--- config.mk ---
export PLATFORM = ihp-sg13g2
export DESIGN_NAME = stream_cipher_scheduler
export DESIGN_NICKNAME = d
export VERILOG_FILES = /design/src/rtl/stream_cipher_pkg.sv /design/src/rtl/rr_arbiter.sv /design/src/rtl/stream_cipher_scheduler.sv
export SDC_FILE = /design/constraint.sdc
export NUM_CORES = 1
export LEC_CHECK = 0
export ABC_CLOCK_PERIOD_IN_PS = 2450
export BUFFER_PORTS_ARGS = -buffer_cell sg13g2_buf_2
export CAP_MARGIN = 10
export CORE_UTILIZATION = 45
export DETAILED_ROUTE_END_ITERATION = 8
export PLACE_DENSITY = 0.69
export SYNTH_ARGS = -nofsm -noshare
export SYNTH_HDL_FRONTEND = slang
export SYNTH_SLANG_ARGS = --single-unit
--- constraint.sdc ---
create_clock -name clk -period 2.45 [get_ports clk]
set_input_delay 0.1225 -clock clk [delete_from_list [all_inputs] [get_ports clk]]
set_output_delay 0.1225 -clock clk [all_outputs]
set_load 0.005 [all_outputs]
--- src/rtl/stream_cipher_pkg.sv ---
// Shared widths, FSM state type and keystream helpers for the stream cipher scheduler.
package stream_cipher_pkg;

  localparam int unsigned KEY_W  = 4;
  localparam int unsigned BYTE_W = 8;

  typedef enum logic {
    EMPTY = 1'b0,
    FULL  = 1'b1
  } state_e;

  // x^4 + x^3 + 1 Fibonacci step, period 15
  function automatic logic [KEY_W-1:0] lfsr_next(input logic [KEY_W-1:0] s);
    return {s[2:0], s[3] ^ s[2]};
  endfunction

  // The all-zero state locks the LFSR, so it is replaced by 1
  function automatic logic [KEY_W-1:0] seed_sanitize(input logic [KEY_W-1:0] s);
    return (s == '0) ? KEY_W'(1) : s;
  endfunction

endpackage

--- src/rtl/rr_arbiter.sv ---
// Round-robin arbiter: first asserted request at or above ptr, wrapping upward.
module rr_arbiter #(
  parameter int unsigned NUM_CH = 2,
  parameter int unsigned PTR_W  = $clog2(NUM_CH)
) (
  input  logic [NUM_CH-1:0] req,
  input  logic [PTR_W-1:0]  ptr,
  output logic [NUM_CH-1:0] grant,
  output logic [PTR_W-1:0]  grant_idx,
  output logic              grant_any
);

  logic [PTR_W-1:0] idx;

  always_comb begin
    grant     = '0;
    grant_idx = '0;
    grant_any = 1'b0;
    idx       = '0;
    for (int unsigned k = 0; k < NUM_CH; k++) begin
      idx = PTR_W'((32'(ptr) + k) % NUM_CH);
      if (!grant_any && req[idx]) begin
        grant[idx] = 1'b1;
        grant_idx  = idx;
        grant_any  = 1'b1;
      end
    end
  end

endmodule

--- src/rtl/stream_cipher_scheduler.sv ---
// Shares one LFSR-keystream XOR datapath between NUM_CH byte requesters,
// with round-robin admission into a single-entry valid/ready output register.
module stream_cipher_scheduler
  import stream_cipher_pkg::*;
#(
  parameter int unsigned      NUM_CH       = 2,
  parameter logic [KEY_W-1:0] DEFAULT_SEED = 4'b1001,
  parameter int unsigned      CH_W         = $clog2(NUM_CH)
) (
  input  logic                     clk,
  input  logic                     reset,
  input  logic [NUM_CH-1:0]        req_valid,
  input  logic [BYTE_W*NUM_CH-1:0] req_data,
  output logic [NUM_CH-1:0]        req_ready,
  input  logic [NUM_CH-1:0]        seed_load,
  input  logic [KEY_W-1:0]         seed_value,
  output logic                     out_valid,
  input  logic                     out_ready,
  output logic [BYTE_W-1:0]        out_data,
  output logic [CH_W-1:0]          out_ch,
  output logic [KEY_W-1:0]         out_key,
  output logic                     busy
);

  state_e            state_q, state_d;
  logic [CH_W-1:0]   ptr_q;
  logic [KEY_W-1:0]  lfsr_q [NUM_CH];

  logic [NUM_CH-1:0] eligible;
  logic [NUM_CH-1:0] grant;
  logic [CH_W-1:0]   grant_idx;
  logic              grant_any;
  logic              can_accept;
  logic              accept;
  logic [BYTE_W-1:0] sel_data;
  logic [KEY_W-1:0]  sel_key;

  // Channels being reseeded sit out arbitration this cycle
  assign eligible = req_valid & ~seed_load;

  rr_arbiter #(
    .NUM_CH (NUM_CH),
    .PTR_W  (CH_W)
  ) u_arb (
    .req       (eligible),
    .ptr       (ptr_q),
    .grant     (grant),
    .grant_idx (grant_idx),
    .grant_any (grant_any)
  );

  assign can_accept = (state_q == EMPTY) || out_ready;
  assign accept     = grant_any && can_accept && !reset;
  assign req_ready  = accept ? grant : '0;
  assign out_valid  = (state_q == FULL);
  assign busy       = out_valid | (|req_valid);

  // One-hot mux of the granted channel's byte and pre-advance key
  always_comb begin
    sel_data = '0;
    sel_key  = '0;
    for (int unsigned i = 0; i < NUM_CH; i++) begin
      if (grant[i]) begin
        sel_data = req_data[i*BYTE_W +: BYTE_W];
        sel_key  = lfsr_q[i];
      end
    end
  end

  always_comb begin
    state_d = state_q;
    case (state_q)
      EMPTY:   if (accept) state_d = FULL;
      FULL:    if (out_ready && !accept) state_d = EMPTY;
      default: state_d = EMPTY;
    endcase
  end

  always_ff @(posedge clk) begin
    if (reset) state_q <= EMPTY;
    else       state_q <= state_d;
  end

  // Result register only loads on acceptance, so it holds while stalled
  always_ff @(posedge clk) begin
    if (reset) begin
      out_data <= '0;
      out_ch   <= '0;
      out_key  <= '0;
      ptr_q    <= '0;
    end else if (accept) begin
      out_data <= sel_data ^ {sel_key, sel_key};
      out_ch   <= grant_idx;
      out_key  <= sel_key;
      ptr_q    <= (grant_idx == CH_W'(NUM_CH - 1)) ? '0 : grant_idx + CH_W'(1);
    end
  end

  always_ff @(posedge clk) begin
    for (int unsigned i = 0; i < NUM_CH; i++) begin
      if (reset)                    lfsr_q[i] <= DEFAULT_SEED;
      else if (seed_load[i])        lfsr_q[i] <= seed_sanitize(seed_value);
      else if (accept && grant[i])  lfsr_q[i] <= lfsr_next(lfsr_q[i]);
    end
  end

endmodule
==> metrics.md, run 1 <==
| Metric | Value |
|---|---|
| FF/Latch Area | `between 1000 and 1500 um^2` |
| IO Port Bufs | `43` |
| Most frequent cells in the layout | `buf_2 (43), dfrbpq_1 (23), tiehi (23)` |
| Critical path endpoint category | `register` |
| Via Count | `about 1100` |
| DR vias/cell | `about 5.5` |
| Synth Instances | `136` |
| Slowest cell on the critical path | `dfrbpq_1` |
| Routed WL | `roughly 4.8 mm` |
| Crit path launch type | `register` |
| Hold_buf cts | `0` |
| Worst path required time | `2.51 ns` |
| H-tree depth | `2` |
| Num CTS Buffers | `5` |
| Mapped cell area | `between 2000 and 2500 um^2` |
| Core area | `about 4800 um^2` |
| Gr usage total | `under 10%` |
| GRT overflow | `0` |
| Cell variety after synth | `32` |
| Antenna violations before repair | `0` |
| CTS tree | `done` |
| Clock-pin slew on the worst setup and hold paths | `0.05 ns` |
| Die Width | `approximately 110 um` |
| Vias in the first global route | `about 1200` |
| Max Used Layer | `Metal4` |
| Layout Skew | `0.00547 ns` |
| Nets@finish | `around 240` |
| Instance count on the critical path | `7` |
| Peak supply drop | `2.24 mV` |
| Worst skew pair latency | `~0.19 ns` |
| Starting density of the core | `between 40% and 50%` |
| Tap cell count | `0` |
| Worst slack at placement | `around 1.2 ns` |
| CP cell instances | `nand2b_1 > nand2_1 > or2_1 > buf_1 > buf_1 > nand3_1 > o21ai_1` |
| Setup TNS | `0 ns` |
| Multi-input logic area | `between 1000 and 1500 um^2` |
| Share of layout cells above drive strength 1 | `between 20 and 30%` |
| Seq/Total Area, Yosys | `48.7%` |
| Area growth syn-to-layout | `24.3%` |
| Routed length on Metal2 | `between 2 and 2.5 mm` |
| Clock sink count | `23` |
| Fin crit share | `between 40 and 50%` |
| Fillers | `about 270` |
| Setup CP Type | `register to register` |
| CP Buf/Inv Count | `2` |
| Final Hold Fails | `0` |
| Ant. Diodes | `0` |
| Post-CTS Setup Bufs | `0` |
| Remaining DRCs | `0` |
| Cell family with most CP delay | `simple AND/OR/NAND/NOR gates` |
| Critical path data arrival time | `1.27 ns` |
| Largest net degree at the start of global routing | `9` |
| Clk root buf | `buf_4` |
| Max-fanout violation count | `0` |
| First-pass GRT wire length | `7.53 mm` |
| Die ar. | `11400 um^2` |
| Final WS setup | `1.23 ns` |
| First DRT Iteration DRCs | `a little over 90` |
| Power per cell area | `between 200 and 300 nW/um^2` |
| Crit Path Max Fanout | `8` |
| YS warnings | `1` |
| Syn avg cell area | `17.0 um^2` |
| Leakage | `135 nW` |
| Post-route ant nets | `0` |
| Die span in y | `roughly 110 um` |
| DR WL Metal4 | `around 140 um` |
| Min-delay worst type | `primary input to register` |
| Hold slack final | `0.174 ns` |
| # Max-Cap Violations | `0` |
| Worst slew margin | `about nine tenths` |
| WL/cell | `~23 um` |
| Minimum clock period | `around 1.2 ns` |
| Slew @ Worst Pin | `0.217 ns` |
| Max-slew violations | `0` |
| RSZ-0062 raised after global routing | `false` |
| CP max stage delay | `around 0.21 ns` |
| Final Setup Violations | `0` |
| Status | `complete, no violations` |
| IO Pins | `44` |
| Commonest non-fill, non-tap cell in the layout | `buf_2` |
| Hold depth | `4` |
| Synth Register Bits | `23` |
| Most frequent cell on the critical path | `buf_1` |
| Reg2Reg Depth | `7` |
| Gpl congestion | `roughly 0.49` |
| First-pass detailed-route iteration total | `4` |
| Routed Metal3 length | `2.14 mm` |
| Longest Clk Path Bufs | `2` |
| Post-cts resize count | `0` |
| Fmax | `between 800 and 900 MHz` |
| Post-DP HPWL | `slightly below 4 mm` |
| Row count | `18` |
==> worst paths after layout <==
| check | from | slack, ns | to |
|---|---|---|---|
| worst max-delay path | out_valid$_SDFF_PP0_ | 1.23 | out_key[2]$_SDFFE_PP0P_ |
| worst min-delay path | reset | 0.17 | out_data[1]$_SDFFE_PP0P_ |
| worst max register to register | out_valid$_SDFF_PP0_ | 1.23 | out_key[2]$_SDFFE_PP0P_ |
| worst min register to register | out_data[6]$_SDFFE_PP0P_ | 0.29 | out_data[6]$_SDFFE_PP0P_ |
==> state kept, by name, summed over array words and instances (netlist names) <==
signal and count:
out_valid 1, out_key 4, ptr_q 1, out_data 8
lfsr_q 8, out_ch 1
==> where the power goes <==
group	switching [mW]	internal, mW
logic	0.0520	0.0482
clock network	0.0845	0.0766
registers	0.0116	0.534
total	0.148	0.659
==> cells by family after synthesis <==
logic type / count (synthesis) / share of synthesized area, %
other cells: 1 / 0.314
simple gates: 40 / 16.0
flops: 23 / 48.7
xor+xnor: 10 / 6.28
buf+inv: 16 / 7.69
compound gates: 44 / 19.3
mux: 2 / 1.73
==> cells in the mapped netlist <==
cell type  instances  area (um^2)
dfrbpq_1          23         1130
o21ai_1           20          181
a22oi_1           18          195
nand3_1           12          109
xnor2_1           10          145
nand2_1            6         43.5
buf_2              5         45.4
nor2_1             5         36.3
inv_1              4         21.8
nand2b_1           4         36.3
a21oi_1            3         27.2
buf_8              3         70.8
mux2_2             2         39.9
nor3_1             2         18.1
or2_1              2         18.1
a21o_1             1         12.7
a21oi_2            1         14.5
a221oi_1           1         14.5
and2_1             1         9.07
and2_2             1         10.9
and4_1             1         14.5
buf_1              1         7.26
buf_4              1         14.5
inv_2              1         7.26
inv_4              1         10.9
nand2_2            1         10.9
nand2b_2           1         14.5
nand3b_1           1         12.7
nor2b_2            1         12.7
or2_2              1         10.9
or3_1              1         12.7
tiehi              1         7.26
==> final cells by class <==
cell class / count / share of cell area, %
tie: 23 / 5.80
timing repair buffer: 53 / 16.1
multi-input combinational: 96 / 34.8
clock buffer: 5 / 2.52
sequential: 23 / 39.2
clock inverter: 1 / 0.189
inverter: 6 / 1.39
==> metal layers <==
| metal | vias to the layer above | global-route usage, % |
|---|---|---|
| Metal2 | 489 | 16.5 |
| Metal1 | 620 | - |
| Metal4 | 0 | 0 |
| Metal3 | 26 | 9.55 |
| Metal5 | - | 0 |
==> worst reg2reg max path, delay by kind of cell, from the launching register on <==
kind,cells,stage delay (ns)
flops,1,0.21
buf+inv,2,0.38
compound gates,1,0.05
simple gates,4,0.42
==> per-stage QoR <==
stage / power (mW) / utilization [%] / instances / cell area, um^2
CTS: 0.811 / 59.5 / 207 / 2880
detailed placement: 0.653 / 57.9 / 201 / 2800
finish: 0.807 / 59.5 / 207 / 2880
global route: 0.840 / 59.5 / 207 / 2880
floorplan: 0.615 / - / 158 / 2470
global placement: 0.651 / 57.9 / 201 / 2800
No activity file was read; power rests on OpenSTA's default activity.
==> run 2: changes to the inputs <==
- ABC_CLOCK_PERIOD_IN_PS: 2450 -> 1200
- clock period: 2.45 -> 1.2 ns (I/O delays scaled with it)
==> run 2 against run 1 <==
  * Clock skew up 0.00096 ns
  * Critical path depth down 1
  * Cell count up 0.48%
  * Total power up 100%
  * Worst hold slack worse by 0.16 ns
==> metrics.md, run 2 (synthesis gave the netlist of run 1 again) <==
| Metric | Value |
|---|---|
| Status | `complete, no violations` |
| Largest net degree at the start of global routing | `9 (unchanged)` |
| Reported net switching power | `0.301 mW (+100%)` |
| Gpl congestion | `0.493 (+0.18%)` |
| Min-delay worst type | `primary input to register` |
| Area growth syn-to-layout | `25.0%` |
| Flop pwr share | `67.6% (about the same)` |
| Clock power frac | `19.7% (-0.3 points)` |
| Crit path launch type | `register` |
| GRT overflow | `0 (unchanged)` |
| Die span in y | `107 um (unchanged)` |
| Max-slew violations | `0 (unchanged)` |
| H-tree depth | `2 (unchanged)` |
| IO Port Bufs | `43 (unchanged)` |
| Critical path data arrival time | `1.10 ns (-0.17 ns)` |
| Crit Path Max Fanout | `7 (-1)` |
| Sw Share | `18.3% (-0.087 points)` |
| Power per cell area | `570 nW/um^2 (+100%)` |
| Post-cts resize count | `0 (unchanged)` |
| Die Width | `107 um (unchanged)` |
| # Max-Cap Violations | `0 (unchanged)` |
| Hold_buf cts | `0 (unchanged)` |
| Post-route ant nets | `0 (unchanged)` |
| Tap cell count | `0 (unchanged)` |
| Core area | `4830 um^2 (unchanged)` |
| Clock sink count | `23 (unchanged)` |
| Final WS setup | `0.156 ns (-1.08 ns)` |
| Clock-pin slew on the worst setup and hold paths | `0.05 ns (about the same)` |
| First DRT Iteration DRCs | `48 (-47%)` |
| Leakage | `135 nW (-0.31%)` |
| Die ar. | `11400 um^2 (unchanged)` |
| DR vias/cell | `5.49 (+0.13%)` |
| Nets@finish | `236 (+0.43%)` |
| CP max stage delay | `0.20 ns (about the same)` |
| Longest Clk Path Bufs | `2 (unchanged)` |
| Commonest non-fill, non-tap cell in the layout | `buf_2` |
| Worst skew pair latency | `0.19 ns (about the same)` |
| WL/cell | `23.1 um (+0.21%)` |
| Ant. Diodes | `0 (unchanged)` |
| Via Count | `1142 (+0.62%)` |
| Fin crit share | `87.0% (+37 points)` |
| First-pass GRT wire length | `7.54 mm (about the same)` |
| Slowest cell on the critical path | `dfrbpq_1` |
| Setup TNS | `0 ns (unchanged)` |
| Antenna violations before repair | `0 (unchanged)` |
| CTS tree | `done` |
| First-pass detailed-route iteration total | `4 (unchanged)` |
| Peak supply drop | `2.25 mV (+0.45%)` |
| Num CTS Buffers | `5 (unchanged)` |
| Worst slew margin | `91.3% (about the same)` |
| Final Hold Fails | `0 (unchanged)` |
| CP cell instances | `nand3b_1 > and2_2 > buf_1 > a22oi_1 > xnor2_1 > o21ai_1` |
| Remaining DRCs | `0 (unchanged)` |
| Most frequent cells in the layout | `buf_2 (44), dfrbpq_1 (23), tiehi (23)` |
| IO Pins | `44 (unchanged)` |
| RSZ-0062 raised after global routing | `false` |
| Critical path endpoint category | `register` |
| Power Total | `1.65 mW (+100%)` |
| Share of layout cells above drive strength 1 | `28.8% (+0.83 points)` |
| Post-CTS Setup Bufs | `0 (unchanged)` |
| Worst slack at placement | `0.178 ns (-0.996 ns)` |
| Fmax | `958 MHz (+16%)` |
| Setup CP Type | `register to register` |
| Max-fanout violation count | `0 (unchanged)` |
| Minimum clock period | `1.04 ns (-0.172 ns)` |
| Internal power | `1.35 mW (+100%)` |
| Routed WL | `4.81 mm (+0.69%)` |
| Fin cells | `208 (+0.48%)` |
| Post-DP HPWL | `4.10 mm (+3.3%)` |
| Top flop regs | `lfsr_q (8), out_data (8), out_key (4)` |
| Clk root buf | `buf_4` |
| Combinational fraction of design power | `12.7% (+0.3 points)` |
| Slew @ Worst Pin | `0.219 ns (+0.00199 ns)` |
| Vias in the first global route | `1211 (+0.83%)` |
| Layout Skew | `0.00644 ns (+0.000963 ns)` |
| Final Cell Area | `2890 um^2 (+0.57%)` |
| Placed inst area | `2810 um^2 (+0.58%)` |
| Row count | `18 (unchanged)` |
| Final Setup Violations | `0 (unchanged)` |
| Worst path required time | `1.26 ns (-1.25 ns)` |
| Placed insts | `202 (+0.50%)` |
| Gr usage total | `6.15% (-0.16 points)` |
| Starting density of the core | `47.9% (unchanged)` |
==> run 2: changes by cell type in the layout (fill, tap and decap cells not counted) <==
cell,before,now
buf_2,43,44
buf_1,10,9
buf_4,5,6
==> run 2: routing by layer <==
layer	track usage (%)	share of wire (%)	routed length [um]
Metal5	0	0	0
Metal4	0	2.1	100
Metal3	9.29	43	2090
Metal2	16.1	55	2620
==> run 2: worst paths after layout <==
path                            start                        to  slack (ns)  depth (start not counted)
max                ptr_q$_SDFFE_PP0P_  out_data[3]$_SDFFE_PP0P_        0.16                          6
min                             reset      out_valid$_SDFF_PP0_        0.01                          2
max reg2reg        ptr_q$_SDFFE_PP0P_  out_data[3]$_SDFFE_PP0P_        0.16                          6
min reg2reg  out_data[0]$_SDFFE_PP0P_  out_data[0]$_SDFFE_PP0P_        0.29                          2
==> run 2: area by class of cell <==
cell class | count | area (um^2)
timing repair buffer | 54 | 479
tie | 23 | 167
clock buffer | 5 | 72.6
inverter | 6 | 39.9
clock inverter | 1 | 5.44
multi-input combinational | 96 | 1000
fill | 268 | 1940
sequential | 23 | 1130
==> run 2: per-stage QoR <==
stage / hold slack [ns] / utilization (%)
floorplan: 0.180 / -
global placement: 0.213 / 58.2
detailed placement: 0.221 / 58.2
CTS: 0.00979 / 59.8
global route: 0.00979 / 59.8
finish: 0.0150 / 59.8
==> run 2: power groups by stage <==
stage	Clock (mW)	Sequential, mW	Combinational [mW]
2_1_floorplan	0	1.12	0.133
3_3_place_gp	0	1.13	0.203
3_5_place_dp	0	1.13	0.209
4_1_cts	0.335	1.12	0.210
5_1_grt	0.365	1.12	0.233
6_report	0.325	1.12	0.209
==> run 2: critical path: cells and delay by family (launching register included) <==
| kind | cells | cell delay [ns] |
|---|---|---|
| buf+inv | 1 | 0.12 |
| flops | 1 | 0.20 |
| simple gates | 2 | 0.26 |
| compound gates | 2 | 0.22 |
| xor+xnor | 1 | 0.11 |
==> run 3: changes to the inputs <==
- CELL_PAD_IN_SITES_DETAIL_PLACEMENT: not set -> 0
- CELL_PAD_IN_SITES_GLOBAL_PLACEMENT: not set -> 1
- CORE_UTILIZATION: 45 -> 40
- PLACE_DENSITY: 0.69 -> 0.77
==> run 3 against run 2 <==
  * Setup slack lost 0.013 ns
  * Total power is essentially flat
  * Die area grew 8.3%
  * Critical endpoint is now out_key[3]$_SDFFE_PP0P_
  * Largest power group unchanged
==> metrics.md, run 3 (synthesis gave the netlist of run 1 again) <==
| Metric | Value |
|---|---|
| Routed WL | `4.86 mm (+1.1%)` |
| Vias in the first global route | `1228 (+1.4%)` |
| Post-route ant nets | `0 (unchanged)` |
| Antenna violations before repair | `0 (unchanged)` |
| Reg2Reg Depth | `6 (unchanged)` |
| Crit path launch type | `primary input` |
| Max-fanout violation count | `0 (unchanged)` |
| Clock-pin slew on the worst setup and hold paths | `0.05 ns (about the same)` |
| IO Pins | `44 (unchanged)` |
| Largest net degree at the start of global routing | `9 (unchanged)` |
| IO Port Bufs | `43 (unchanged)` |
| Hold depth | `3 (+1)` |
| Minimum clock period | `1.06 ns (+0.0130 ns)` |
| RR Startpoint | `ptr_q$_SDFFE_PP0P_` |
| Commonest non-fill, non-tap cell in the layout | `buf_2` |
| # Max-Cap Violations | `0 (unchanged)` |
| Worst skew pair latency | `0.19 ns (about the same)` |
| Clock sink count | `23 (unchanged)` |
| Setup TNS | `0 ns (unchanged)` |
| Most frequent cells in the layout | `buf_2 (44), dfrbpq_1 (23), tiehi (23)` |
| Worst Setup SP | `reset` |
| Die span in y | `111 um (+4.1%)` |
| Peak supply drop | `5.48 mV (+140%)` |
| Remaining DRCs | `0 (unchanged)` |
| Ant. Diodes | `0 (unchanged)` |
| Status | `complete, no violations` |
| Clk root buf | `buf_4` |
| First-pass detailed-route iteration total | `4 (unchanged)` |
| Die ar. | `12300 um^2 (+8.3%)` |
| Hold slack final | `0.117 ns (+0.102 ns)` |
| Reg2Reg Setup Slack | `0.16 ns (about the same)` |
| Row count | `19 (+1)` |
| Final Setup Violations | `0 (unchanged)` |
| Worst path required time | `1.25 ns (about the same)` |
| CP cell instances | `dlygate4sd3_1 > buf_2 > inv_2 > nand2_1 > or2_1 > buf_1 > o21ai_1` |
| DR WL Metal4 | `88 um (-12%)` |
| Leakage | `170 nW (+26%)` |
| Fmax | `946 MHz (-1.2%)` |
| Crit Path Max Fanout | `8 (+1)` |
| Critical path endpoint category | `register` |
| Routed Metal3 length | `2.21 mm (+5.9%)` |
| Post-DP HPWL | `4.08 mm (-0.53%)` |
| Via Count | `1172 (+2.6%)` |
| Slew @ Worst Pin | `0.235 ns (+0.0163 ns)` |
| GRT overflow | `0 (unchanged)` |
| Slowest cell on the critical path | `dlygate4sd3_1` |
| Worst slew margin | `90.6% (-0.65 points)` |
| Top flop regs | `lfsr_q (8), out_data (8), out_key (4)` |
| Layout Utilization | `53.5% (-6.4 points)` |
| Routed length on Metal2 | `2.57 mm (-2.2%)` |
| Gr usage total | `5.76% (-0.39 points)` |
| WL/cell | `23.4 um (+1.1%)` |
| First DRT Iteration DRCs | `59 (+23%)` |
| End point of the critical path | `out_key[3]$_SDFFE_PP0P_` |
| Core area | `5410 um^2 (+12%)` |
| Nets@finish | `236 (unchanged)` |
| Worst r2r dst | `out_data[1]$_SDFFE_PP0P_` |
| DR vias/cell | `5.63 (+2.6%)` |
| First-pass GRT wire length | `7.59 mm (+0.66%)` |
| Min-delay worst type | `primary input to register` |
| Die Width | `111 um (+4.1%)` |
| Tap cell count | `0 (unchanged)` |
| Layout Skew | `0.00347 ns (-0.00297 ns)` |
| Share of layout cells above drive strength 1 | `28.4% (-0.48 points)` |
| RSZ-0062 raised after global routing | `false` |
| Critical path data arrival time | `1.11 ns (about the same)` |
| Setup CP Type | `primary input to register` |
| CP max stage delay | `0.36 ns (+0.16 ns)` |
| Gpl congestion | `0.485 (-1.8%)` |
| Num CTS Buffers | `5 (unchanged)` |
| Longest Clk Path Bufs | `2 (unchanged)` |
| CTS tree | `done` |
| Max-slew violations | `0 (unchanged)` |
| Final Hold Fails | `0 (unchanged)` |
| Area growth syn-to-layout | `25.1% (about the same)` |
| Starting density of the core | `42.7% (-5.1 points)` |
| Fin crit share | `88.1% (+1.1 points)` |
| H-tree depth | `2 (unchanged)` |
| Power per cell area | `570 nW/um^2 (about the same)` |
[run 3: cell types whose count changed in the layout (fill, tap and decap cells not counted), sizes merged]
cell         delta
dlygate4sd3     +1
buf             -1
[run 3: repair_timing]
item	4_1_cts	5_1_grt
hold buffers	1	0
endpoints found under the setup margin	0	1
endpoints found under the hold margin	1	0
setup buffers	0	0
gates resized for setup	0	1
[run 3: through the flow]
step	total power [mW]	area, um^2	instances	setup slack (ns)
global placement	1.33	2800	201	0.179
finish	1.65	2890	208	0.143
global route	1.73	2890	208	0.0239
detailed placement	1.33	2800	201	0.139
CTS	1.67	2890	208	0.119
floorplan	1.26	2470	158	0.274
[run 3: worst min-delay path by stage]
stage	startpoint	endpoint	slack (ns)
after floorplan	req_valid[0]	busy	0.18
after global placement	reset	out_valid$_SDFF_PP0_	0.21
after detailed placement	reset	out_valid$_SDFF_PP0_	0.21
after CTS	out_ready	out_valid$_SDFF_PP0_	0.11
after global routing	out_ready	out_valid$_SDFF_PP0_	0.10
final	out_ready	out_valid$_SDFF_PP0_	0.12
[run 3: layer usage]
layer	track usage [%]	part of all wire, %
Metal5	0	0
Metal3	9.38	45
Metal2	14.3	53
Metal4	0	1.8
[run 3: critical path: cells and delay by family]
kind,cells,cell delay [ns]
AO/OA/AOI/OAI,1,0.14
buffers and inverters,4,0.68
AND/OR/NAND/NOR,2,0.23
[run 3: power by group]
| group | switching (mW) | total [mW] | internal, mW |
|---|---|---|---|
| sequential | 0.0240 | 1.12 | 1.09 |
| clock | 0.170 | 0.326 | 0.156 |
| combinational | 0.108 | 0.209 | 0.101 |
| total | 0.302 | 1.65 | 1.35 |
[run 3: layout make-up]
| class | instances | area [um^2] |
|---|---|---|
| clock buffers | 5 | 72.6 |
| clock inverters | 1 | 5.44 |
| fillers | 328 | 2520 |
| inverters | 6 | 39.9 |
| multi-input cells | 96 | 1000 |
| flip-flops and latches | 23 | 1130 |
| tie cells | 23 | 167 |
| repair buffers | 54 | 481 |
